This run uses the ASAP7 PDK with modified .lib files. The gates' delay, capacitance and power values were changed, so the results differ from those of the original ASAP7. The other PDK files (.lef, .gds, wire RC) are unchanged.

--- config.mk ---
export PLATFORM = asap7
export DESIGN_NAME = lsu_wb_master_flat
export DESIGN_NICKNAME = d
export VERILOG_FILES = /design/src/rtl/lsu_wb_pkg.sv /design/src/rtl/lsu_wb_master_if.sv /design/src/rtl/lsu_lane_align.sv /design/src/rtl/lsu_wb_master.sv /design/src/flat_wrapper.sv
export SDC_FILE = /design/constraint.sdc
export NUM_CORES = 1
export LEC_CHECK = 0
export ABC_AREA = 1
export BUFFER_PORTS_ARGS = -buffer_cell BUFx3_ASAP7_75t_R
export CELL_PAD_IN_SITES_DETAIL_PLACEMENT = 1
export CELL_PAD_IN_SITES_GLOBAL_PLACEMENT = 1
export CORE_ASPECT_RATIO = 1.25
export CORE_MARGIN = 1
export CORE_UTILIZATION = 44
export CORNER = TC
export CTS_CLUSTER_DIAMETER = 15
export DETAILED_ROUTE_END_ITERATION = 10
export PLACE_DENSITY = 0.86
export SETUP_SLACK_MARGIN = 50.0
export SYNTH_ARGS = -nofsm -noshare
export SYNTH_HDL_FRONTEND = slang
export SYNTH_SLANG_ARGS = --single-unit
export TC_NLDM_LIB_FILES = /design/modified/asap7sc7p5t_AO_RVT_TT_nldm_211120.lib /design/modified/asap7sc7p5t_INVBUF_RVT_TT_nldm_220122.lib /design/modified/asap7sc7p5t_OA_RVT_TT_nldm_211120.lib /design/modified/asap7sc7p5t_SIMPLE_RVT_TT_nldm_211120.lib /design/modified/asap7sc7p5t_SEQ_RVT_TT_nldm_220123.lib
--- constraint.sdc ---
# times in ps, capacitances in fF
create_clock -name wb_clk_i -period 1216 [get_ports wb_clk_i]
set_input_delay 121.6 -clock wb_clk_i [delete_from_list [all_inputs] [get_ports wb_clk_i]]
set_output_delay 121.6 -clock wb_clk_i [all_outputs]
set_load 1 [all_outputs]
--- src/rtl/lsu_wb_pkg.sv ---
// Shared encodings for the LSU Wishbone master: RISC-V access sizes and FSM states.
package lsu_wb_pkg;

  localparam logic [2:0] SZ_B  = 3'b000;
  localparam logic [2:0] SZ_H  = 3'b001;
  localparam logic [2:0] SZ_W  = 3'b010;
  localparam logic [2:0] SZ_BU = 3'b100;
  localparam logic [2:0] SZ_HU = 3'b101;

  typedef enum logic [1:0] {
    ST_IDLE     = 2'd0,
    ST_REQ      = 2'd1,
    ST_WAIT_ACK = 2'd2,
    ST_RESP     = 2'd3
  } lsu_state_e;

endpackage

--- src/rtl/lsu_wb_master_if.sv ---
// Wishbone pipelined bus between the LSU master and a single slave.
interface lsu_wb_master_if;

  logic        wb_cyc_o;
  logic        wb_stb_o;
  logic        wb_we_o;
  logic [31:0] wb_adr_o;
  logic [31:0] wb_dat_o;
  logic [3:0]  wb_sel_o;
  logic        wb_stall_i;
  logic        wb_ack_i;
  logic        wb_err_i;
  logic [31:0] wb_dat_i;

  modport master (
    output wb_cyc_o, wb_stb_o, wb_we_o, wb_adr_o, wb_dat_o, wb_sel_o,
    input  wb_stall_i, wb_ack_i, wb_err_i, wb_dat_i
  );

  modport slave (
    input  wb_cyc_o, wb_stb_o, wb_we_o, wb_adr_o, wb_dat_o, wb_sel_o,
    output wb_stall_i, wb_ack_i, wb_err_i, wb_dat_i
  );

endinterface

--- src/rtl/lsu_lane_align.sv ---
// Byte-lane steering: store byte enables/replication, misalignment detect, load extraction.
module lsu_lane_align
  import lsu_wb_pkg::*;
(
  input  logic [2:0]  st_size,
  input  logic [1:0]  st_offs,
  input  logic [31:0] st_wdata,
  output logic [3:0]  st_sel,
  output logic [31:0] st_dat,
  output logic        st_misalign,
  input  logic [2:0]  ld_size,
  input  logic [1:0]  ld_offs,
  input  logic [31:0] ld_raw,
  output logic [31:0] ld_data
);

  logic [31:0] ld_shifted;

  always_comb begin
    st_sel      = 4'b0000;
    st_dat      = 32'h0;
    st_misalign = 1'b0;
    case (st_size)
      SZ_B, SZ_BU: begin
        st_sel = 4'b0001 << st_offs;
        st_dat = {4{st_wdata[7:0]}};
      end
      SZ_H, SZ_HU: begin
        st_sel      = 4'b0011 << st_offs;
        st_dat      = {2{st_wdata[15:0]}};
        st_misalign = st_offs[0];
      end
      SZ_W: begin
        st_sel      = 4'b1111;
        st_dat      = st_wdata;
        st_misalign = |st_offs;
      end
      // Encodings 011 and 11x are not legal load/store widths.
      default: st_misalign = 1'b1;
    endcase
  end

  always_comb begin
    ld_shifted = ld_raw >> {ld_offs, 3'b000};
    ld_data    = 32'h0;
    case (ld_size)
      SZ_B:    ld_data = {{24{ld_shifted[7]}}, ld_shifted[7:0]};
      SZ_H:    ld_data = {{16{ld_shifted[15]}}, ld_shifted[15:0]};
      SZ_W:    ld_data = ld_shifted;
      SZ_BU:   ld_data = {24'h0, ld_shifted[7:0]};
      SZ_HU:   ld_data = {16'h0, ld_shifted[15:0]};
      default: ld_data = 32'h0;
    endcase
  end

endmodule

--- src/rtl/lsu_wb_master.sv ---
// Single-outstanding LSU to Wishbone pipelined master with misalign trap and ack timeout.
//   state    | meaning
//   IDLE     | ready for a CPU request
//   REQ      | cyc+stb asserted, waiting for the slave to take it (stall low)
//   WAIT_ACK | cyc only, waiting for ack/err or timeout
//   RESP     | one-cycle response pulse to the CPU
module lsu_wb_master
  import lsu_wb_pkg::*;
#(
  parameter int TIMEOUT = 15
) (
  input  logic        wb_clk_i,
  input  logic        wb_rst_i,
  input  logic        req_valid,
  output logic        req_ready,
  input  logic        req_we,
  input  logic [2:0]  req_size,
  input  logic [31:0] req_addr,
  input  logic [31:0] req_wdata,
  output logic        resp_valid,
  output logic [31:0] resp_rdata,
  output logic        resp_err,
  lsu_wb_master_if.master wb
);

  localparam int CNT_W = (TIMEOUT < 1) ? 1 : $clog2(TIMEOUT + 1);
  localparam logic [CNT_W-1:0] CNT_MAX = CNT_W'(TIMEOUT);

  lsu_state_e       state_q, state_d;
  logic             we_q, we_d;
  logic [2:0]       size_q, size_d;
  logic [31:0]      addr_q, addr_d;
  logic [31:0]      dat_q, dat_d;
  logic [3:0]       sel_q, sel_d;
  logic [CNT_W-1:0] cnt_q, cnt_d;
  logic [31:0]      rdata_q, rdata_d;
  logic             err_q, err_d;

  logic [3:0]  st_sel;
  logic [31:0] st_dat;
  logic        st_misalign;
  logic [31:0] ld_data;
  logic        timed_out;
  logic        bus_live;
  logic        bus_done;

  lsu_lane_align u_align (
    .st_size     (req_size),
    .st_offs     (req_addr[1:0]),
    .st_wdata    (req_wdata),
    .st_sel      (st_sel),
    .st_dat      (st_dat),
    .st_misalign (st_misalign),
    .ld_size     (size_q),
    .ld_offs     (addr_q[1:0]),
    .ld_raw      (wb.wb_dat_i),
    .ld_data     (ld_data)
  );

  always_ff @(posedge wb_clk_i) begin
    if (wb_rst_i) begin
      state_q <= ST_IDLE;
      we_q    <= 1'b0;
      size_q  <= SZ_B;
      addr_q  <= 32'h0;
      dat_q   <= 32'h0;
      sel_q   <= 4'b0000;
      cnt_q   <= '0;
      rdata_q <= 32'h0;
      err_q   <= 1'b0;
    end else begin
      state_q <= state_d;
      we_q    <= we_d;
      size_q  <= size_d;
      addr_q  <= addr_d;
      dat_q   <= dat_d;
      sel_q   <= sel_d;
      cnt_q   <= cnt_d;
      rdata_q <= rdata_d;
      err_q   <= err_d;
    end
  end

  // Once the count hits TIMEOUT the cycle is already abandoned, so a late ack is ignored.
  assign timed_out = (state_q == ST_WAIT_ACK) && (cnt_q == CNT_MAX);
  assign bus_live  = ((state_q == ST_REQ) && !wb.wb_stall_i) ||
                     ((state_q == ST_WAIT_ACK) && !timed_out);
  assign bus_done  = bus_live && (wb.wb_ack_i || wb.wb_err_i);

  always_comb begin
    state_d = state_q;
    we_d    = we_q;
    size_d  = size_q;
    addr_d  = addr_q;
    dat_d   = dat_q;
    sel_d   = sel_q;
    cnt_d   = cnt_q;
    rdata_d = rdata_q;
    err_d   = err_q;
    case (state_q)
      ST_IDLE: begin
        if (req_valid) begin
          we_d   = req_we;
          size_d = req_size;
          addr_d = req_addr;
          dat_d  = st_dat;
          sel_d  = st_sel;
          if (st_misalign) begin
            state_d = ST_RESP;
            err_d   = 1'b1;
            rdata_d = 32'h0;
          end else begin
            state_d = ST_REQ;
          end
        end
      end
      ST_REQ: begin
        if (bus_done) begin
          state_d = ST_RESP;
          err_d   = !wb.wb_ack_i;
          rdata_d = (wb.wb_ack_i && !we_q) ? ld_data : 32'h0;
        end else if (!wb.wb_stall_i) begin
          state_d = ST_WAIT_ACK;
          cnt_d   = '0;
        end
      end
      ST_WAIT_ACK: begin
        if (timed_out) begin
          state_d = ST_RESP;
          err_d   = 1'b1;
          rdata_d = 32'h0;
        end else if (bus_done) begin
          state_d = ST_RESP;
          err_d   = !wb.wb_ack_i;
          rdata_d = (wb.wb_ack_i && !we_q) ? ld_data : 32'h0;
        end else begin
          cnt_d = cnt_q + 1'b1;
        end
      end
      ST_RESP: state_d = ST_IDLE;
      default: state_d = ST_IDLE;
    endcase
  end

  assign req_ready   = (state_q == ST_IDLE);
  assign resp_valid  = (state_q == ST_RESP);
  assign resp_rdata  = rdata_q;
  assign resp_err    = err_q;

  assign wb.wb_cyc_o = (state_q == ST_REQ) || ((state_q == ST_WAIT_ACK) && !timed_out);
  assign wb.wb_stb_o = (state_q == ST_REQ);
  assign wb.wb_we_o  = we_q;
  assign wb.wb_adr_o = {addr_q[31:2], 2'b00};
  assign wb.wb_dat_o = dat_q;
  assign wb.wb_sel_o = sel_q;

endmodule

--- src/flat_wrapper.sv ---
// flat-port wrapper written by rule: the top's interface ports become plain ports
module lsu_wb_master_flat import lsu_wb_pkg::*;
#(
  parameter int TIMEOUT = 15
)
  (wb_clk_i, wb_rst_i, req_valid, req_ready, req_we, req_size, req_addr, req_wdata, resp_valid, resp_rdata, resp_err, wb_wb_cyc_o, wb_wb_stb_o, wb_wb_we_o, wb_wb_adr_o, wb_wb_dat_o, wb_wb_sel_o, wb_wb_stall_i, wb_wb_ack_i, wb_wb_err_i, wb_wb_dat_i);
  lsu_wb_master_if wb_i ();
  input  logic wb_clk_i;
  input  logic wb_rst_i;
  input  logic req_valid;
  output logic req_ready;
  input  logic req_we;
  input  logic [2:0] req_size;
  input  logic [31:0] req_addr;
  input  logic [31:0] req_wdata;
  output logic resp_valid;
  output logic [31:0] resp_rdata;
  output logic resp_err;
  output wire logic [$bits(wb_i.wb_cyc_o)-1:0] wb_wb_cyc_o;
  output wire logic [$bits(wb_i.wb_stb_o)-1:0] wb_wb_stb_o;
  output wire logic [$bits(wb_i.wb_we_o)-1:0] wb_wb_we_o;
  output wire logic [$bits(wb_i.wb_adr_o)-1:0] wb_wb_adr_o;
  output wire logic [$bits(wb_i.wb_dat_o)-1:0] wb_wb_dat_o;
  output wire logic [$bits(wb_i.wb_sel_o)-1:0] wb_wb_sel_o;
  input wire logic [$bits(wb_i.wb_stall_i)-1:0] wb_wb_stall_i;
  input wire logic [$bits(wb_i.wb_ack_i)-1:0] wb_wb_ack_i;
  input wire logic [$bits(wb_i.wb_err_i)-1:0] wb_wb_err_i;
  input wire logic [$bits(wb_i.wb_dat_i)-1:0] wb_wb_dat_i;
  assign wb_wb_cyc_o = wb_i.wb_cyc_o;
  assign wb_wb_stb_o = wb_i.wb_stb_o;
  assign wb_wb_we_o = wb_i.wb_we_o;
  assign wb_wb_adr_o = wb_i.wb_adr_o;
  assign wb_wb_dat_o = wb_i.wb_dat_o;
  assign wb_wb_sel_o = wb_i.wb_sel_o;
  assign wb_i.wb_stall_i = wb_wb_stall_i;
  assign wb_i.wb_ack_i = wb_wb_ack_i;
  assign wb_i.wb_err_i = wb_wb_err_i;
  assign wb_i.wb_dat_i = wb_wb_dat_i;
  lsu_wb_master #(.TIMEOUT(TIMEOUT)) u_core (.wb_clk_i(wb_clk_i), .wb_rst_i(wb_rst_i), .req_valid(req_valid), .req_ready(req_ready), .req_we(req_we), .req_size(req_size), .req_addr(req_addr), .req_wdata(req_wdata), .resp_valid(resp_valid), .resp_rdata(resp_rdata), .resp_err(resp_err), .wb(wb_i));
endmodule
--- asap7_excerpts/config.mk ---
# From asap7/config.mk (excerpt)
# A value set with ?= is a default, which the design's own settings replace.
export DONT_USE_CELLS          = *x1p*_ASAP7* *xp*_ASAP7*
export DONT_USE_CELLS          += SDF* ICG*
export IO_PLACER_H             ?= M4
export IO_PLACER_V             ?= M5
export MIN_ROUTING_LAYER       ?= M2
export MIN_CLK_ROUTING_LAYER   ?= M4
export MAX_ROUTING_LAYER       ?= M7
--- asap7_excerpts/tech.lef ---
# From asap7/lef/asap7_tech_1x_201209.lef (excerpt)
LAYER M2
  TYPE ROUTING ;
  DIRECTION HORIZONTAL ;
  WIDTH 0.018 ;
  PITCH 0.045 0.036 ;
END M2
LAYER M3
  TYPE ROUTING ;
  DIRECTION VERTICAL ;
  PITCH 0.036 ;
  WIDTH 0.018 ;
END M3
LAYER M4
  TYPE ROUTING ;
  DIRECTION HORIZONTAL ;
  PITCH 0.048 ;
  WIDTH 0.024 ;
END M4
LAYER M5
  TYPE ROUTING ;
  DIRECTION VERTICAL ;
  PITCH 0.048 ;
  WIDTH 0.024 ;
END M5
LAYER M6
  TYPE ROUTING ;
  DIRECTION HORIZONTAL ;
  PITCH 0.064 ;
  WIDTH 0.032 ;
END M6
LAYER M7
  TYPE ROUTING ;
  DIRECTION VERTICAL ;
  PITCH 0.064 ;
  WIDTH 0.032 ;
  TYPE ROUTING ;
  DIRECTION VERTICAL ;
END M7
# From asap7/lef/asap7sc7p5t_28_R_1x_220121a.lef (excerpt)
SITE asap7sc7p5t
  CLASS CORE ;
  SIZE 0.054 BY 0.270 ;
END asap7sc7p5t
--- asap7_excerpts/setRC.tcl ---
# From asap7/setRC.tcl (excerpt)
# Resistance in kohm and capacitance in fF, per um of wire. Final timing uses extracted values instead.
set_layer_rc -layer M2 -resistance 4.62311E-02 -capacitance 1.84542E-01
set_layer_rc -layer M3 -resistance 3.63251E-02 -capacitance 1.53955E-01
set_layer_rc -layer M4 -resistance 2.03083E-02 -capacitance 1.89434E-01
set_layer_rc -layer M5 -resistance 1.93005E-02 -capacitance 1.71593E-01
set_layer_rc -layer M6 -resistance 1.18619E-02 -capacitance 1.76146E-01
set_layer_rc -layer M7 -resistance 1.25311E-02 -capacitance 1.47030E-01
set_wire_rc -signal -resistance 3.23151E-02 -capacitance 1.73323E-01
set_wire_rc -clock -resistance 5.13971E-02 -capacitance 1.44549E-01
--- asap7_excerpts/modified/cells.lib ---
/* modified .lib: these are not the original PDK's values */
/* An excerpt, not the whole library; the values are the modified ones that the flow read. Cells:
   for some kinds of gate, the type with the most instances after synthesis (run 1). Some cells of
   the worst setup path after synthesis (run 1) are included. Some of that path's arcs have their
   delay table, with only the index points near the path's slews and loads. Where several tables fit
   an arc's edges, the slowest sets its delay; tables that set no delay on this path are left out.
   The other tables are samples, cut to their first index points. Units and nominal conditions, the
   same in each file, are given once. Everything else is left out. */
/* /design/modified/asap7sc7p5t_AO_RVT_TT_nldm_211120.lib (modified) */
library (asap7sc7p5t_AO_RVT_TT_nldm_211120) {
  delay_model : table_lookup;
  capacitive_load_unit (1,ff);
  leakage_power_unit : "1pW";
  time_unit : "1ps";
  voltage_unit : "1V";
  input_threshold_pct_fall : 50;
  input_threshold_pct_rise : 50;
  nom_voltage : 0.7;
  output_threshold_pct_fall : 50;
  output_threshold_pct_rise : 50;
  slew_lower_threshold_pct_fall : 10;
  slew_lower_threshold_pct_rise : 10;
  slew_upper_threshold_pct_fall : 90;
  slew_upper_threshold_pct_rise : 90;
  lu_table_template (delay_template_7x7_x1) {
    variable_1 : input_net_transition;
    variable_2 : total_output_net_capacitance;
  }
  cell (AO21x1_ASAP7_75t_R) {
    area : 0.08748;
    leakage_power () {
      value : 234.173;
    }
    pin (Y) {
      direction : output;
      function : "(A1 * A2) + (B)";
      timing () {
        related_pin : "A1";
        timing_sense : positive_unate;
        timing_type : combinational;
        cell_rise (delay_template_7x7_x1) {
          index_1 ("5, 10");
          index_2 ("0.72, 1.44, 2.88");
          values ( \
            "28.4402, 34.0222, 44.1654", \
            "30.3299, 35.9093, 46.0432" \
          );
        }
      }
    }
    pin (A1) {
      direction : input;
      capacitance : 0.428139;
      rise_capacitance : 0.428139;
      fall_capacitance : 0.421559;
    }
    pin (A2) {
      direction : input;
      capacitance : 0.438915;
      rise_capacitance : 0.438915;
      fall_capacitance : 0.4386;
    }
    pin (B) {
      direction : input;
      capacitance : 0.439467;
      rise_capacitance : 0.434673;
      fall_capacitance : 0.439467;
    }
  }
}
/* /design/modified/asap7sc7p5t_INVBUF_RVT_TT_nldm_220122.lib (modified) */
library (asap7sc7p5t_INVBUF_RVT_TT_nldm_211120) {
  lu_table_template (delay_template_7x7_x1) {
    variable_1 : input_net_transition;
    variable_2 : total_output_net_capacitance;
  }
  cell (BUFx2_ASAP7_75t_R) {
    area : 0.0729;
    leakage_power () {
      value : 289.223;
    }
    pin (Y) {
      direction : output;
      function : "A";
    }
    pin (A) {
      direction : input;
      capacitance : 0.464823;
      rise_capacitance : 0.464823;
      fall_capacitance : 0.46478;
    }
  }
  cell (BUFx4f_ASAP7_75t_R) {
    area : 0.11664;
    pin (Y) {
      direction : output;
      function : "A";
      timing () {
        related_pin : "A";
        timing_sense : positive_unate;
        timing_type : combinational;
        cell_rise (delay_template_7x7_x1) {
          index_1 ("40, 80");
          index_2 ("5.76, 11.52");
          values ( \
            "46.412, 55.8499", \
            "57.3951, 66.8371" \
          );
        }
      }
    }
    pin (A) {
      direction : input;
      capacitance : 0.873645;
      rise_capacitance : 0.873645;
      fall_capacitance : 0.873262;
    }
  }
  cell (INVx1_ASAP7_75t_R) {
    area : 0.04374;
    leakage_power () {
      value : 100.783;
    }
    pin (Y) {
      direction : output;
      function : "!A";
    }
    pin (A) {
      direction : input;
      capacitance : 0.644725;
      rise_capacitance : 0.644725;
      fall_capacitance : 0.644433;
    }
  }
  cell (INVx2_ASAP7_75t_R) {
    area : 0.05832;
    pin (Y) {
      direction : output;
      function : "!A";
      timing () {
        related_pin : "A";
        timing_sense : negative_unate;
        timing_type : combinational;
        cell_fall (delay_template_7x7_x1) {
          index_1 ("40, 80, 160");
          index_2 ("2.88, 5.76, 11.52");
          values ( \
            "25.2211, 35.378, 50.7541", \
            "33.4429, 47.6551, 68.2842", \
            "44.0005, 63.3758, 91.6693" \
          );
        }
      }
    }
    pin (A) {
      direction : input;
      capacitance : 1.24052;
      rise_capacitance : 1.24052;
      fall_capacitance : 1.23927;
    }
  }
}
/* /design/modified/asap7sc7p5t_OA_RVT_TT_nldm_211120.lib (modified) */
library (asap7sc7p5t_OA_RVT_TT_nldm_211120) {
  lu_table_template (delay_template_7x7_x1) {
    variable_1 : input_net_transition;
    variable_2 : total_output_net_capacitance;
  }
  power_lut_template (power_template_7x7_x1) {
    variable_1 : input_transition_time;
    variable_2 : total_output_net_capacitance;
  }
  cell (OA21x2_ASAP7_75t_R) {
    area : 0.10206;
    leakage_power () {
      value : 261.398;
    }
    pin (Y) {
      direction : output;
      function : "(A1 * B) + (A2 * B)";
      internal_power () {
        related_pin : "B";
        when : "(!A1 * A2)";
        rise_power (power_template_7x7_x1) {
          index_1 ("5, 10");
          index_2 ("1.44, 2.88");
          values ( \
            "0.21454, 0.224908", \
            "0.209966, 0.220021" \
          );
        }
      }
    }
    pin (A1) {
      direction : input;
      capacitance : 0.393826;
      rise_capacitance : 0.388473;
      fall_capacitance : 0.393826;
    }
    pin (A2) {
      direction : input;
      capacitance : 0.415273;
      rise_capacitance : 0.414586;
      fall_capacitance : 0.415273;
    }
    pin (B) {
      direction : input;
      capacitance : 0.406584;
      rise_capacitance : 0.406584;
      fall_capacitance : 0.401229;
    }
  }
  cell (OAI21x1_ASAP7_75t_R) {
    area : 0.11664;
    pin (Y) {
      direction : output;
      function : "(!A1 * !A2) + (!B)";
      timing () {
        related_pin : "B";
        timing_sense : negative_unate;
        timing_type : combinational;
        when : "(!A1 * A2)";
        cell_fall (delay_template_7x7_x1) {
          index_1 ("20, 40");
          index_2 ("2.88, 5.76");
          values ( \
            "28.8658, 41.0727", \
            "37.3431, 51.2329" \
          );
        }
      }
    }
    pin (A1) {
      direction : input;
      capacitance : 0.789804;
      rise_capacitance : 0.789804;
      fall_capacitance : 0.778906;
    }
    pin (A2) {
      direction : input;
      capacitance : 0.676273;
      rise_capacitance : 0.676273;
      fall_capacitance : 0.67622;
    }
    pin (B) {
      direction : input;
      capacitance : 0.88799;
      rise_capacitance : 0.88647;
      fall_capacitance : 0.88799;
    }
  }
}
/* /design/modified/asap7sc7p5t_SIMPLE_RVT_TT_nldm_211120.lib (modified) */
library (asap7sc7p5t_SIMPLE_RVT_TT_nldm_211120) {
  lu_table_template (delay_template_7x7_x1) {
    variable_1 : input_net_transition;
    variable_2 : total_output_net_capacitance;
  }
  power_lut_template (power_template_7x7_x1) {
    variable_1 : input_transition_time;
    variable_2 : total_output_net_capacitance;
  }
  cell (AND2x2_ASAP7_75t_R) {
    area : 0.08748;
    leakage_power () {
      value : 175.25;
    }
    pin (Y) {
      direction : output;
      function : "(A * B)";
      timing () {
        related_pin : "A";
        timing_sense : positive_unate;
        timing_type : combinational;
        cell_rise (delay_template_7x7_x1) {
          index_1 ("5, 10, 20");
          index_2 ("1.44, 2.88");
          values ( \
            "22.1724, 26.261", \
            "23.5545, 27.6308", \
            "26.1887, 30.2579" \
          );
        }
      }
    }
    pin (A) {
      direction : input;
      capacitance : 0.357661;
      rise_capacitance : 0.357661;
      fall_capacitance : 0.347876;
    }
    pin (B) {
      direction : input;
      capacitance : 0.389478;
      rise_capacitance : 0.389258;
      fall_capacitance : 0.389478;
    }
  }
  cell (NAND2x1_ASAP7_75t_R) {
    area : 0.08748;
    leakage_power () {
      value : 159.662;
    }
    pin (Y) {
      direction : output;
      function : "(!A) + (!B)";
      timing () {
        related_pin : "B";
        timing_sense : negative_unate;
        timing_type : combinational;
        cell_rise (delay_template_7x7_x1) {
          index_1 ("20, 40, 80, 160");
          index_2 ("0.72, 1.44");
          values ( \
            "15.7039, 19.8003", \
            "20.9756, 26.5645", \
            "28.5002, 36.2219", \
            "39.5255, 49.9039" \
          );
        }
      }
      internal_power () {
        related_pin : "B";
        rise_power (power_template_7x7_x1) {
          index_1 ("5, 10");
          index_2 ("0.72, 1.44");
          values ( \
            "0.188078, 0.19556", \
            "0.180679, 0.186541" \
          );
        }
      }
    }
    pin (A) {
      direction : input;
      capacitance : 0.742637;
      rise_capacitance : 0.742637;
      fall_capacitance : 0.715478;
    }
    pin (B) {
      direction : input;
      capacitance : 0.742748;
      rise_capacitance : 0.741632;
      fall_capacitance : 0.742748;
    }
  }
  cell (NOR2x1_ASAP7_75t_R) {
    area : 0.08748;
    leakage_power () {
      value : 121.453;
    }
    pin (Y) {
      direction : output;
      function : "(!A * !B)";
    }
    pin (A) {
      direction : input;
      capacitance : 1.04141;
      rise_capacitance : 1.00229;
      fall_capacitance : 1.04141;
    }
    pin (B) {
      direction : input;
      capacitance : 1.05787;
      rise_capacitance : 1.05787;
      fall_capacitance : 1.0553;
    }
  }
  cell (NOR2x2_ASAP7_75t_R) {
    area : 0.1458;
    pin (Y) {
      direction : output;
      function : "(!A * !B)";
      timing () {
        related_pin : "B";
        timing_sense : negative_unate;
        timing_type : combinational;
        cell_rise (delay_template_7x7_x1) {
          index_1 ("20, 40, 80");
          index_2 ("2.88, 5.76");
          values ( \
            "22.7342, 30.9385", \
            "29.1039, 39.6876", \
            "37.6746, 52.0697" \
          );
        }
      }
    }
    pin (A) {
      direction : input;
      capacitance : 2.00802;
      rise_capacitance : 1.93715;
      fall_capacitance : 2.00802;
    }
    pin (B) {
      direction : input;
      capacitance : 2.13286;
      rise_capacitance : 2.13286;
      fall_capacitance : 2.12526;
    }
  }
  cell (OR3x1_ASAP7_75t_R) {
    area : 0.08748;
    leakage_power () {
      value : 149.168;
    }
    pin (Y) {
      direction : output;
      function : "(A) + (B) + (C)";
      timing () {
        related_pin : "A";
        timing_sense : positive_unate;
        timing_type : combinational;
        cell_rise (delay_template_7x7_x1) {
          index_1 ("5, 10");
          index_2 ("0.72, 1.44");
          values ( \
            "22.4849, 27.6568", \
            "25.3169, 30.479" \
          );
        }
      }
    }
    pin (A) {
      direction : input;
      capacitance : 0.437717;
      rise_capacitance : 0.437717;
      fall_capacitance : 0.436165;
    }
    pin (B) {
      direction : input;
      capacitance : 0.409266;
      rise_capacitance : 0.40089;
      fall_capacitance : 0.409266;
    }
    pin (C) {
      direction : input;
      capacitance : 0.409478;
      rise_capacitance : 0.40032;
      fall_capacitance : 0.409478;
    }
  }
  cell (TIELOx1_ASAP7_75t_R) {
    area : 0.04374;
    leakage_power () {
      value : 2.05293;
    }
    pin (L) {
      direction : output;
      function : "0";
    }
  }
}
/* /design/modified/asap7sc7p5t_SEQ_RVT_TT_nldm_220123.lib (modified) */
library (asap7sc7p5t_SEQ_RVT_TT_nldm_220123) {
  lu_table_template (delay_template_7x7) {
    variable_1 : input_net_transition;
    variable_2 : total_output_net_capacitance;
  }
  power_lut_template (passive_power_template_7x1) {
    variable_1 : input_transition_time;
  }
  cell (DFFHQNx1_ASAP7_75t_R) {
    area : 0.2916;
    leakage_power () {
      value : 374.471;
    }
    pin (QN) {
      direction : output;
      function : "IQN";
      timing () {
        related_pin : "CLK";
        timing_sense : non_unate;
        timing_type : rising_edge;
        cell_rise (delay_template_7x7) {
          index_1 ("5, 10");
          index_2 ("1.44, 2.88, 5.76");
          values ( \
            "75.5674, 87.1546, 106.584", \
            "78.095, 89.6846, 109.111" \
          );
        }
      }
    }
    pin (CLK) {
      direction : input;
      capacitance : 0.465241;
      rise_capacitance : 0.464978;
      fall_capacitance : 0.465241;
      internal_power () {
        when : "(!D * !QN)";
        fall_power (passive_power_template_7x1) {
          index_1 ("5, 10");
          values ( \
            "0.631221, 0.627446" \
          );
        }
      }
    }
    pin (D) {
      direction : input;
      capacitance : 0.547646;
      rise_capacitance : 0.547646;
      fall_capacitance : 0.544592;
    }
    ff (IQN,IQNN) {
      clocked_on : "CLK";
      next_state : "!D";
    }
  }
}
# results with the modified .lib
# Word-level counts from Yosys, hierarchy flattened
# Cells that the tools add are included.
dict set report totals {
  ff_bits 111
  elab_cells 84
}
dict set report classes {
  addsub 1
  n_eq_ne 20
  n_shift 3
  n_mux 27
  n_reduce_logical 24
}
# cell count
set op_table {}
lappend op_table {{one-hot mux 32 bit (3 select lines)} 2}
lappend op_table {{2-to-1 mux 32 bit} 5}
lappend op_table {{one-hot mux 32 bit (5 select lines)} 1}
lappend op_table {{>> shifter 32 x 5 -> 32 bit} 1}
lappend op_table {{2-to-1 mux 4 bit} 4}
lappend op_table {{== test 3 bit (second input constant)} 4}
lappend op_table {{2-to-1 mux 2 bit} 6}
lappend op_table {{one-hot mux 4 bit (3 select lines)} 1}
lappend op_table {{!= test 2 bit (second input constant)} 5}
lappend op_table {{one-hot mux 2 bit (4 select lines)} 1}
lappend op_table {{one-hot mux 4 bit (2 select lines)} 1}
lappend op_table {{== test 3 x 1 -> 1 bit (second input constant)} 2}
lappend op_table {{== test 3 x 2 -> 1 bit (second input constant)} 2}
lappend op_table {{zero test 3 bit} 2}
lappend op_table {{one-hot mux 1 bit (3 select lines)} 2}
lappend op_table {{AND reduction 3 bit} 2}
lappend op_table {{OR reduction 2 bit} 3}
lappend op_table {{logical AND 1 bit} 5}
lappend op_table {{AND reduction 5 bit} 1}
lappend op_table {{adder 4 x 1 -> 4 bit (second input constant)} 1}
lappend op_table {{== test 2 bit (second input constant)} 2}
lappend op_table {{== test 4 bit (second input constant)} 1}
lappend op_table {{zero test 1 bit} 4}
lappend op_table {{2-to-1 mux 1 bit} 4}
lappend op_table {{11 further kinds} 13}

# Logic depth before layout (Yosys ltp)
# Gate-level depths: netlist (run 1).
dict set report depth {
  depth_word 9
  mapped_depth 11
  ltp_nobuf 10
}

# By module
# From an unflattened synthesis (run 1), not the netlist that was laid out.
dict set report unflattened {
  cells_unflattened 1069
  area_unflattened_um2 115.838
}
# module n_inst cells_each area_each_um2 seq_area_each_um2
set modules_own_cells {}
lappend modules_own_cells {lsu_wb_master 1 774 87.597 32.368}
lappend modules_own_cells {lsu_lane_align 1 295 28.241 0.000}

# Least setup slack after synthesis (run 1)
# OpenSTA, ideal clock, no wires.
dict set report synth_path {
  path_type {reg-to-output}
  startpoint {register u_core.state_q[0]}
  endpoint {output port wb_wb_cyc_o}
  arrival_ps 328.6
  required_time_ps 1094.4
  slack_ps 765.8
  stages_incl_launch_ff 7
  n_path_buf 2
  path_cell_list {DFFHQNx1 INVx2 NOR2x2 OAI21x1 NAND2x1 BUFx3 BUFx4f}
}
dict set report synth_via {
  elab_chain_cells 5
}
# item line
set synth_rtl {}
lappend synth_rtl {{from (decl)} lsu_wb_master.sv:29} ;# lsu_state_e state_q, state_d;
lappend synth_rtl {{from (signal assigned)} lsu_wb_master.sv:72} ;# state_q <= state_d;
lappend synth_rtl {{== test 2 bit} {lsu_wb_master.sv:85, lsu_wb_master.sv:150}}
lappend synth_rtl {{logical AND 1 bit} lsu_wb_master.sv:85} ;# assign timed_out = (state_q == ST_WAIT_ACK) && (cnt_q == CNT_MAX);
lappend synth_rtl {{zero test 1 bit} lsu_wb_master.sv:150} ;# assign wb.wb_cyc_o = (state_q == ST_REQ) || ((state_q == ST_WAIT_ACK) && !timed_out);
lappend synth_rtl {{logical AND 1 bit} lsu_wb_master.sv:150}
lappend synth_rtl {{logical OR 1 bit (*)} lsu_wb_master.sv:150}
lappend synth_rtl {{to (decl)} flat_wrapper.sv:19} ;# output wire logic [$bits(wb_i.wb_cyc_o)-1:0] wb_wb_cyc_o;
# Mark *: on every way between the ends. The rest lies on a longest branch, timed or not.

# Worst setup path after layout (run 1)
dict set report layout_path {
  startpoint {register u_core.state_q[1]}
  endpoint {register u_core.sel_q[0], in the netlist u_core.wb.wb_sel_o[0]}
}
dict set report layout_via {
  elab_chain_cells 2
}
# item line
set layout_rtl {}
lappend layout_rtl {{zero test 2 bit} lsu_wb_master.sv:100} ;# case (state_q)
lappend layout_rtl {{AND reduction 2 bit (no line)} --}
lappend layout_rtl {{to (signal assigned)} lsu_wb_master.sv:77} ;# sel_q <= sel_d;
lappend layout_rtl {{to (decl)} lsu_wb_master.sv:34} ;# logic [3:0] sel_q, sel_d;
# Every way passes these cells.
# A chain may end at the register's enable or synchronous reset.

# Cells and area after synthesis (run 1), for the excerpt's cell types
# lib_cell count total_area_um2
set synth_cells_by_type {}
lappend synth_cells_by_type {NAND2x1 155 13.559}
lappend synth_cells_by_type {INVx1 138 6.036}
lappend synth_cells_by_type {BUFx2 123 8.967}
lappend synth_cells_by_type {DFFHQNx1 111 32.368}
lappend synth_cells_by_type {OA21x2 93 9.492}
lappend synth_cells_by_type {AO21x1 53 4.636}
lappend synth_cells_by_type {OAI21x1 37 4.316}
lappend synth_cells_by_type {AND2x2 35 3.062}
lappend synth_cells_by_type {NOR2x1 12 1.050}
lappend synth_cells_by_type {OR3x1 3 0.262}
lappend synth_cells_by_type {INVx2 3 0.175}
lappend synth_cells_by_type {NOR2x2 2 0.292}
lappend synth_cells_by_type {BUFx4f 2 0.233}
lappend synth_cells_by_type {TIELOx1 1 0.044}
lappend synth_cells_by_type {{other types (16)} 142 18.123}
lappend synth_cells_by_type {total 910 102.614}

# Worst setup path after synthesis (run 1), arc by arc
# OpenSTA, ideal clock, no wires.
dict set report synth_launch {
  path_type {reg-to-output}
  launch_clock_arrival_ps 0.0
}
# lib_cell pins edge_in_out input_slew_ps output_load_fF cell_delay_ps t_out_ps
set synth_arcs {}
lappend synth_arcs {DFFHQNx1 {CLK -> QN} {rise -> rise} 0.0 4.17 93.3 93.3}
lappend synth_arcs {INVx2 {A -> Y} {rise -> fall} 69.7 3.31 33.3 126.6}
lappend synth_arcs {NOR2x2 {B -> Y} {fall -> rise} 37.7 3.02 28.9 155.5}
lappend synth_arcs {OAI21x1 {B -> Y} {rise -> fall} 39.6 3.87 42.0 197.4}
lappend synth_arcs {NAND2x1 {B -> Y} {fall -> rise} 51.5 1.29 28.1 225.5}
lappend synth_arcs {BUFx3 {A -> Y} {rise -> rise} 30.4 8.56 52.1 277.6}
lappend synth_arcs {BUFx4f {A -> Y} {rise -> rise} 45.5 7.68 51.1 328.6}
dict set report synth_path_end {
  arrival_ps 328.6
  required_time_ps 1094.4
  slack_ps 765.8
}

# results with the modified .lib
==> qor.yml, run 1 <==
yosys:
  synth.most_common_cell: "NAND2x1"
  ys_warn_count: 1
  syn_area_per_cell_um2: 0.113
  netlist-cell-type-count: 30
  netlist_instances: 910
  yosys.area.top_type: "DFFHQNx1"
  synth_seq_cells: 111
  ys_seq_area_frac: 0.315
  ys_top_cells_by_count: "NAND2x1, INVx1, BUFx2"
  synthTopCellsByArea: "DFFHQNx1, NAND2x1, OA21x2"
  yosysTopAreaCellShare: 0.315
  synthesis.area_um2: 103
  async_reset_ff_frac: 0
  synth-main-ff-cell: "DFFHQNx1"
drt:
  via_per_inst: 6.52
  avgRoutedWirePerCell_um: 2.07
  wirelength_um: 2330
  ant_nets: 0
  dr.pass1.iters: 3
  drtIter0Drc: 123
  drc: 0
  vias: 7336
place:
  dp_hpwl_um: 1790
  place_inst: 1109
  portBuffers: 209
  gp_congestion: 0.570
  placed_area_um2: 114
cells_and_area:
  area_growth_pct: 13.2
  final_nets: 1102
  drive_gt1_frac: 0.372
  final_cells: 1125
  nFillCells: 1658
  diodes: 0
  stdcell_area_um2: 116
min_path:
  min_path_type: "input port to flop"
floorplanning:
  initial_utilization: 0.450
  die_area_um2: 299
  rows: 62
  coreArea_um2: 228
  chipWidth_um: 15.7
  ioPinCount: 212
  die_h_um: 19.1
clock_network:
  cts_buffer_depth: 2
  clock_latency_ps: 111
  htreeDepth: 3
  clk_pin_slew_ps: 58
  ctsHoldBuffers: 0
  cts_sinks: 111
  cts-resized-gates: 0
  cts_inserted_buffers: 9
  cts_setup_buffers: 0
  cts_tree: "built"
  clockRootBuffer: "BUFx4"
timing:
  hold_violations: 0
  rsz0062_at_grt: "no"
  fin_crit_sh: 0.556
  setup_violations: 0
  post-route-min-period_ps: 676
  slew_headroom: 0.237
  worstMarginPinSlew_ps: 244
  max_clock_freq_mhz: 1480
  fin_skew_ps: 8.39
  timing.setup.tns_ps: 0
  slew_viol_final: 0
setup_path:
  crit_path_max_fanout: 52
  worstPathRequired_ps: 1300
  crit_type: "flop to flop"
  crit_path_end_kind: "flop"
  critPathArrivalTime_ps: 760
  startpoint_type: "flop"
global_routing:
  grt_util_all_layers: 0.0952
  gr-total-overflow: 0
  grt_pass1_vias: 7507
  grt_pass1_wl_um: 3660
  grt_max_degree: 56
power:
  p_leak_nw: 187
  power_density_mw_per_mm2: 2830
  ir_drop_uv: 791
run_status:
  status: "finished, final reports clean"
run:
  timing.max_cap.violations: 0
per-stage QoR:
| step | setup slack (ps) | hold WS (ps) | util | total power [mW] |
|---|---|---|---|---|
| final | 540 | 28.0 | 0.510 | 0.329 |
| after global routing | 501 | 17.3 | 0.510 | 0.341 |
| after CTS | 541 | 24.4 | 0.510 | 0.331 |
| after detailed placement | 531 | 84.7 | 0.502 | 0.274 |
| after global placement | 542 | 83.0 | 0.502 | 0.273 |
| after floorplan | 766 | 80.2 | - | 0.252 |
cell type report:
type                            instances  area [µm²]  share of cell area
Clock buffer                           10       0.991             0.00853
Clock inverter                          6       0.860             0.00740
Inverter                              142        6.33              0.0545
Multi-Input combinational cell        517        53.3               0.458
Sequential cell                       111        32.4               0.279
Tap cell                              124        3.62              0.0311
Tie cell                                2      0.0875            0.000753
Timing Repair Buffer                  213        18.6               0.160
final timing paths:
kind                                   from                                  to  slack (ps)  cells past startpoint
max          u_core.state_q[1]$_SDFFE_PP0P_  u_core.wb.wb_sel_o[0]$_SDFFE_PP0P_         540                      7
min                            req_addr[19]      u_core.addr_q[19]$_SDFFE_PP0P_          28                      2
max reg2reg  u_core.state_q[1]$_SDFFE_PP0P_  u_core.wb.wb_sel_o[0]$_SDFFE_PP0P_         540                      7
min reg2reg    u_core.resp_err$_SDFFE_PP0P_        u_core.resp_err$_SDFFE_PP0P_          82                      1
routing by layer:
layer,vias up,wire length [µm],GRT usage
M1,2974,-,-
M2,3888,813,0.181
M3,345,1150,0.197
M4,129,231,0.0460
M5,0,140,0.0415
M6,0,0,0
M7,-,0,0
cell usage in the layout (no fill, tap or decap), drive strengths merged:
cell type / Yosys / layout
NAND3: 27 / 27
AOI221: 9 / 9
OA21: 93 / 93
AO21: 53 / 53
OR2: 1 / 1
NAND2: 156 / 156
CKINVDC: 0 / 1
OR3: 3 / 3
AO221: 7 / 7
AOI22: 6 / 6
AND3: 27 / 27
OA211: 2 / 2
AOI21: 44 / 44
AO22: 2 / 2
BUF: 139 / 223
AOI211: 1 / 1
TIELO: 1 / 2
NOR2: 14 / 14
INV: 142 / 147
DFFHQN: 111 / 111
OAI21: 37 / 37
AND2: 35 / 35
flip-flops by register name, summed over array words and instances, names as in the netlist, 2 cells and up:
register and cells:
u_core.wb.wb_dat_o 32, u_core.cnt_q 4, u_core.wb.wb_sel_o 4, u_core.resp_rdata 32, u_core.addr_q 32, u_core.size_q 3, u_core.state_q 2
logic make-up after synthesis:
family	after synthesis	synth area share
buffers and inverters	281	0.165
and+or+nand+nor	263	0.246
AOI/OAI and AO/OA	254	0.273
DFF	111	0.315
other	1	0.000426
worst max-delay path, stage by stage, from the launching register on:
cell and delay, ps:
DFFHQNx1 126, AND3x1 34, BUFx3 64, INVx3 110, BUFx3 129, NOR2x1 72, AO21x1 61, AOI21x1 24
report_power, final:
part           leakage [nW]  internal [mW]  total [mW]  switching, mW
logic                   143         0.0657       0.121         0.0552
clock network          4.20         0.0207      0.0616         0.0410
registers              40.6          0.138       0.146        0.00829
total                   187          0.224       0.329          0.104
Note: power is estimated with default switching activity, not from simulation.
==> run 2, diff against run 1 <==
--- a/config.mk
+++ b/config.mk
@@ -11,11 +11,11 @@
 export CELL_PAD_IN_SITES_GLOBAL_PLACEMENT = 1
 export CORE_ASPECT_RATIO = 1.25
 export CORE_MARGIN = 1
-export CORE_UTILIZATION = 44
+export CORE_UTILIZATION = 37
 export CORNER = TC
 export CTS_CLUSTER_DIAMETER = 15
 export DETAILED_ROUTE_END_ITERATION = 10
-export PLACE_DENSITY = 0.86
+export PLACE_DENSITY = 0.77
 export SETUP_SLACK_MARGIN = 50.0
 export SYNTH_ARGS = -nofsm -noshare
 export SYNTH_HDL_FRONTEND = slang
==> constraint.sdc (replaced) <==
# times in ps, capacitances in fF
create_clock -name wb_clk_i -period 620 [get_ports wb_clk_i]
set_input_delay 62 -clock wb_clk_i [delete_from_list [all_inputs] [get_ports wb_clk_i]]
set_output_delay 62 -clock wb_clk_i [all_outputs]
set_load 1 [all_outputs]
# results with the modified .lib
==> qor.yml, run 2 (same netlist as run 1, synthesis figures left out) <==
run_status:
  status: "finished, final reports clean"
drt:
  drc: 0  # unchanged
  dr.pass1.iters: 4  # +1
  vias: 7928  # +8.1%
  avgRoutedWirePerCell_um: 2.09  # +0.96%
  wl_m4_um: 252  # +9.1%
  wl_m2_um: 901  # +11%
  m3WireLength_um: 1320  # +15%
  drtIter0Drc: 127  # +3.3%
  wirelength_um: 2600  # +11%
  via_per_inst: 6.38  # -2.1%
  ant_nets: 0  # unchanged
power:
  combinationalPowerShare: 0.395  # +0.027
  finalPower_mw: 0.647  # +97%
  p_leak_nw: 203  # +8.1%
  p_int_mw: 0.447  # +99%
  sw_frac_of_total: 0.308  # -0.00888
  switching_power_mw: 0.200  # +91%
  ir_drop_uv: 1340  # +69%
  pwr-share-clk: 0.167  # -0.020
  pwr-share-seq: 0.438  # -0.007
  power_density_mw_per_mm2: 5220  # +84%
setup_path:
  crit_top_cell: "INVx1"
  crit_path_end_kind: "flop"
  slowest_delay_ps: 136  # +7 ps
  startpoint_type: "flop"
  reg2reg_setup_slack_ps: 83  # -457 ps
  timing.rr.start: "u_core.addr_q[1]$_SDFFE_PP0P_"
  startpoint: "u_core.addr_q[1]$_SDFFE_PP0P_"
  critPathArrivalTime_ps: 622  # -138 ps
  worstPathRequired_ps: 705  # -595 ps
  crit_family: "simple AND/OR/NAND/NOR gates"
  cp.depth: 7  # unchanged
  crit_path_max_fanout: 19  # -63%
  path_buf_inv: 2  # -1
  crit_type: "flop to flop"
  reg2reg_depth: 7  # unchanged
  crit_chain: "INVx1 > NAND3x1 > NAND3x2 > AND2x2 > INVx1 > OAI21x1 > AOI21x1"
  cp_slowest_cell: "DFFHQNx2"
floorplanning:
  initial_utilization: 0.376  # -0.0741
  ioPinCount: 212  # unchanged
  coreArea_um2: 273  # +20%
  die_area_um2: 348  # +17%
  die_h_um: 20.6  # +8.1%
  rows: 68  # +9.7%
  chipWidth_um: 16.9  # +7.9%
cells_and_area:
  drive_gt1_frac: 0.432  # +0.0606
  final_common_cell: "BUFx3"
  diodes: 0  # unchanged
  final_util: 0.454  # -0.0555
  stdcell_area_um2: 124  # +6.7%
  mostFrequentLayoutCells: "BUFx3, NAND2x1, INVx1, DFFHQNx1, BUFx2"
  final_nets: 1208  # +9.6%
  area_growth_pct: 20.7
timing:
  fin_skew_ps: 7.53  # -0.863 ps
  fin_crit_sh: 0.866  # +0.310
  worst_slack_ps: 83.1  # -457 ps
  max_clock_freq_mhz: 1860  # +26%
  worstMarginPinSlew_ps: 257  # +13.2 ps
  setup_violations: 0  # unchanged
  timing.setup.tns_ps: 0  # unchanged
  slew_viol_final: 0  # unchanged
  rsz0062_at_grt: "no"
  post-route-min-period_ps: 537  # -139 ps
  slew_headroom: 0.195  # -0.0414
  hold_violations: 0  # unchanged
place:
  place_ws_ps: 95.8  # -435 ps
  dp_hpwl_um: 1830  # +2.1%
  gp_congestion: 0.548  # -4.0%
  portBuffers: 209  # unchanged
  placed_area_um2: 115  # +0.61%
clock_network:
  clockRootBuffer: "BUFx4"
  cts_tree: "built"
  clock_latency_ps: 109  # -2 ps
  clk_pin_slew_ps: 49  # -9 ps
  cts_inserted_buffers: 9  # unchanged
  cts_sinks: 111  # unchanged
  cts_buffer_depth: 2  # unchanged
  cts_setup_buffers: 0  # unchanged
  htreeDepth: 3  # unchanged
run:
  timing.max_cap.violations: 0  # unchanged
global_routing:
  grt_max_degree: 70  # +25%
  grt_pass1_vias: 8069  # +7.5%
  gr-total-overflow: 0  # unchanged
  grt_pass1_wl_um: 4030  # +10%
  grt_util_all_layers: 0.0900  # -0.00523
min_path:
  worstHoldPathCells: 3  # +1
  hold_path_startpoint: "req_size[1]"
  min_path_type: "input port to flop"
[run 2: metal layers]
| metal | GRT usage | share of wire | up-vias |
|---|---|---|---|
| M1 | - | - | 3185 |
| M2 | 0.174 | 0.35 | 4209 |
| M3 | 0.190 | 0.51 | 412 |
| M4 | 0.0414 | 0.097 | 120 |
| M5 | 0.0325 | 0.046 | 2 |
| M6 | 0 | 0 | 0 |
| M7 | 0 | 0 | - |
[run 2: power groups by stage]
stage	combinational [mW]	clock, mW	sequential, mW
4_1_cts	0.257	0.111	0.283
3_3_place_gp	0.244	0	0.294
2_1_floorplan	0.202	0	0.291
3_5_place_dp	0.245	0	0.294
6_report	0.256	0.108	0.283
5_1_grt	0.270	0.116	0.285
[run 2: worst reg2reg max path: cells and delay by family, from the launching register on]
family / cells / stage delay (ps)
AND/OR/NAND/NOR: 3 / 182
buffers and inverters: 2 / 140
flip-flops: 1 / 136
AO/OA/AOI/OAI: 2 / 56
[run 2: area by class of cell]
cell class | count | area, µm²
tie | 2 | 0.0875
sequential | 111 | 32.4
clock buffer | 12 | 1.14
tap | 136 | 3.97
clock inverter | 3 | 0.248
inverter | 142 | 6.33
timing repair buffer | 319 | 26.4
multi-input combinational | 517 | 53.3
fill | 1893 | 149
[run 2: repair_timing]
action,in CTS,in global routing
hold buffers,99,3
gates resized for setup,1,0
setup endpoints to repair,1,0
hold endpoints to repair,68,3
[run 2: per-stage QoR]
stage / std cells / hold WS (ps)
6_report: 1242 / 12.5
5_1_grt: 1242 / 4.13
4_1_cts: 1239 / 0.967
3_5_place_dp: 1125 / 86.9
3_3_place_gp: 1125 / 82.5
2_1_floorplan: 911 / 80.2
[run 2: path summary, 6_finish.rpt]
path                                             end
setup / recovery  u_core.resp_rdata[17]$_SDFFE_PP0P_
hold / removal    u_core.wb.wb_sel_o[1]$_SDFFE_PP0P_
setup reg to reg  u_core.resp_rdata[17]$_SDFFE_PP0P_
hold reg to reg         u_core.resp_err$_SDFFE_PP0P_
==> run 3, diff against run 2 <==
--- a/config.mk
+++ b/config.mk
@@ -11,7 +11,7 @@
 export CELL_PAD_IN_SITES_GLOBAL_PLACEMENT = 1
 export CORE_ASPECT_RATIO = 1.25
 export CORE_MARGIN = 1
-export CORE_UTILIZATION = 37
+export CORE_UTILIZATION = 38
 export CORNER = TC
 export CTS_CLUSTER_DIAMETER = 15
 export DETAILED_ROUTE_END_ITERATION = 10
@@ -19,5 +19,7 @@
 export SETUP_SLACK_MARGIN = 50.0
 export SYNTH_ARGS = -nofsm -noshare
 export SYNTH_HDL_FRONTEND = slang
+export SYNTH_HIERARCHICAL = 1
+export SYNTH_MINIMUM_KEEP_SIZE = 0
 export SYNTH_SLANG_ARGS = --single-unit
 export TC_NLDM_LIB_FILES = /design/modified/asap7sc7p5t_AO_RVT_TT_nldm_211120.lib /design/modified/asap7sc7p5t_INVBUF_RVT_TT_nldm_220122.lib /design/modified/asap7sc7p5t_OA_RVT_TT_nldm_211120.lib /design/modified/asap7sc7p5t_SIMPLE_RVT_TT_nldm_211120.lib /design/modified/asap7sc7p5t_SEQ_RVT_TT_nldm_220123.lib
# results with the modified .lib
==> qor.yml, run 3 <==
run_status:
  status: "finished, final reports clean"
yosys:
  synth_seq_cells: 111  # unchanged
  synth-main-ff-cell: "DFFHQNx1"
  synth.most_common_cell: "INVx1"
  synthTopCellsByArea: "DFFHQNx1, NAND2x1, OAI21x1"
  ys_top_cells_by_count: "INVx1, BUFx2, NAND2x1"
  netlist-cell-type-count: 30  # unchanged
  synthesis.area_um2: 116  # +13%
  ys_seq_area_frac: 0.279  # -0.0360
  async_reset_ff_frac: 0  # unchanged
  netlist_instances: 1069  # +17%
  yosysTopAreaCellShare: 0.279  # -0.0360
  syn_area_per_cell_um2: 0.108  # -3.9%
  yosys.area.top_type: "DFFHQNx1"
  ys_warn_count: 34  # +33
drt:
  via_per_inst: 6.11  # -4.2%
  wl_m2_um: 908  # +0.78%
  drtIter0Drc: 140  # +10%
  wirelength_um: 2510  # -3.5%
  highest_layer: "M5"
  drc: 0  # unchanged
  wl_m4_um: 270  # +7.1%
  dr.pass1.iters: 3  # -1
  m3WireLength_um: 1210  # -8.8%
  avgRoutedWirePerCell_um: 1.92  # -8.1%
  ant_nets: 0  # unchanged
  vias: 7971  # +0.54%
place:
  portBuffers: 209  # unchanged
  gp_congestion: 0.553  # +1.0%
  place_ws_ps: 113  # +16.9 ps
  dp_hpwl_um: 1940  # +6.1%
floorplanning:
  die_h_um: 21.5  # +4.4%
  chipWidth_um: 17.6  # +4.3%
  die_area_um2: 379  # +8.8%
  rows: 72  # +5.9%
  coreArea_um2: 302  # +11%
  initial_utilization: 0.383  # +0.00679
  ioPinCount: 212  # unchanged
min_path:
  worstHoldPathCells: 4  # +1
  hold_path_startpoint: "req_we"
  min_to: "u_core/wb.wb_we_o$_SDFFE_PP0P_"
  min_path_type: "input port to flop"
setup_path:
  reg2reg_setup_slack_ps: 113  # +30 ps
  crit_type: "flop to flop"
  crit_path_max_fanout: 35  # +16
  reg2reg_depth: 8  # +1
  timing.rr.start: "u_core/state_q[0]$_SDFFE_PP0P_"
  worstPathRequired_ps: 732  # +26 ps
  crit_path_end_kind: "flop"
  r2r-end: "u_core/resp_rdata[15]$_SDFFE_PP0P_"
  critPathArrivalTime_ps: 619  # -3 ps
  startpoint_type: "flop"
timing:
  hold_violations: 0  # unchanged
  slew_headroom: 0.236  # +0.0403
  max_clock_freq_mhz: 1970  # +5.8%
  worst_slack_ps: 113  # +29.5 ps
  hold-worst-slack_ps: 9.53  # -2.99 ps
  fin_skew_ps: 9.49  # +1.96 ps
  rsz0062_at_grt: "no"
  timing.setup.tns_ps: 0  # unchanged
  worstMarginPinSlew_ps: 245  # -12.9 ps
  post-route-min-period_ps: 507  # -29.5 ps
  setup_violations: 0  # unchanged
  slew_viol_final: 0  # unchanged
  fin_crit_sh: 0.818  # -0.0476
clock_network:
  cts_tree: "built"
  cts_buffer_depth: 2  # unchanged
  cts_inserted_buffers: 9  # unchanged
  clockRootBuffer: "BUFx4"
  cts_sinks: 111  # unchanged
  clock_latency_ps: 115  # +6 ps
  cts-resized-gates: 0  # -1
  clk_pin_slew_ps: 51  # +2 ps
  htreeDepth: 3  # unchanged
global_routing:
  grt_util_all_layers: 0.0810  # -0.00895
  grt_pass1_wl_um: 3890  # -3.5%
  gr-total-overflow: 0  # unchanged
  grt_max_degree: 105  # +50%
  grt_pass1_vias: 7881  # -2.3%
cells_and_area:
  drive_gt1_frac: 0.354  # -0.0779
  diodes: 0  # unchanged
  mostFrequentLayoutCells: "INVx1, BUFx3, NAND2x1, DFFHQNx1, OAI21x1"
  final_nets: 1261  # +4.4%
  final_common_cell: "INVx1"
  area_growth_pct: 11.0
power:
  finalPower_mw: 0.711  # +9.8%
  power_density_mw_per_mm2: 5530  # +5.8%
  p_leak_nw: 198  # -2.5%
  ir_drop_uv: 1620  # +21%
run:
  timing.max_cap.violations: 0  # unchanged
-- run 3: report_power, final --
part / internal, mW / switching (mW) / leakage, nW
logic: 0.157 / 0.154 / 154
registers: 0.279 / 0.00904 / 40.6
clock network: 0.0356 / 0.0758 / 3.49
total: 0.472 / 0.239 / 198
-- run 3: critical path, stage by stage (launching register included) --
cell      delay [ps]
DFFHQNx1         120
INVx3             41
NOR2x2            33
NAND2x2           37
NAND2x2           22
NAND2x2           91
INVx8             71
OAI21x1           52
NOR2x2            22
-- run 3: timing repair --
item                                   4_1_cts  5_1_grt
hold buffers                                 9       21
endpoints found under the hold margin       10       21
setup buffers                                0        0
setup endpoints to repair                    0        0
-- run 3: cell families (layout without fill, tap and decap cells) --
logic type | Yosys count | in the layout | share of synthesized area
buf+inv | 419 | 509 | 0.220
simple gates | 313 | 313 | 0.275
compound gates | 223 | 223 | 0.223
flops | 111 | 111 | 0.279
xor+xnor | 2 | 2 | 0.00277
other cells | 1 | 2 | 0.000378
-- run 3: cell type report --
cell class / count / area [µm²]
sequential: 111 / 32.4
multi-input combinational: 538 / 57.9
fill: 2093 / 174
clock inverter: 7 / 0.554
clock buffer: 9 / 0.919
tie: 2 / 0.0875
timing repair buffer: 250 / 21.5
tap: 144 / 4.20
inverter: 243 / 10.9
-- run 3: routing by layer --
metal  track usage  vias to the layer above
M1               -                     3335
M2           0.159                     4170
M3           0.164                      351
M4          0.0445                      115
M5          0.0285                        0
M6               0                        0
M7               0                        -
-- run 3: worst max path at each step --
| stage | startpoint | endpoint | slack [ps] | cells past startpoint |
|---|---|---|---|---|
| after floorplan | req_size[1] | u_core/resp_rdata[10]$_SDFFE_PP0P_ | 160 | 11 |
| after global placement | req_size[0] | u_core/resp_rdata[4]$_SDFFE_PP0P_ | 121 | 12 |
| after detailed placement | req_size[0] | u_core/resp_rdata[8]$_SDFFE_PP0P_ | 113 | 12 |
| after CTS | u_core/state_q[0]$_SDFFE_PP0P_ | u_core/resp_rdata[12]$_SDFFE_PP0P_ | 116 | 8 |
| after global routing | u_core/state_q[0]$_SDFFE_PP0P_ | u_core/resp_rdata[12]$_SDFFE_PP0P_ | 89 | 8 |
| final | u_core/state_q[0]$_SDFFE_PP0P_ | u_core/resp_rdata[15]$_SDFFE_PP0P_ | 113 | 8 |
-- run 3: stage by stage --
| stage | std cells | utilization | instance area, µm² |
|---|---|---|---|
| 6_report | 1304 | 0.425 | 129 |
| 5_1_grt | 1304 | 0.425 | 129 |
| 4_1_cts | 1283 | 0.420 | 127 |
| 3_5_place_dp | 1258 | 0.413 | 125 |
| 3_3_place_gp | 1258 | 0.413 | 125 |
| 2_1_floorplan | 1070 | - | 116 |
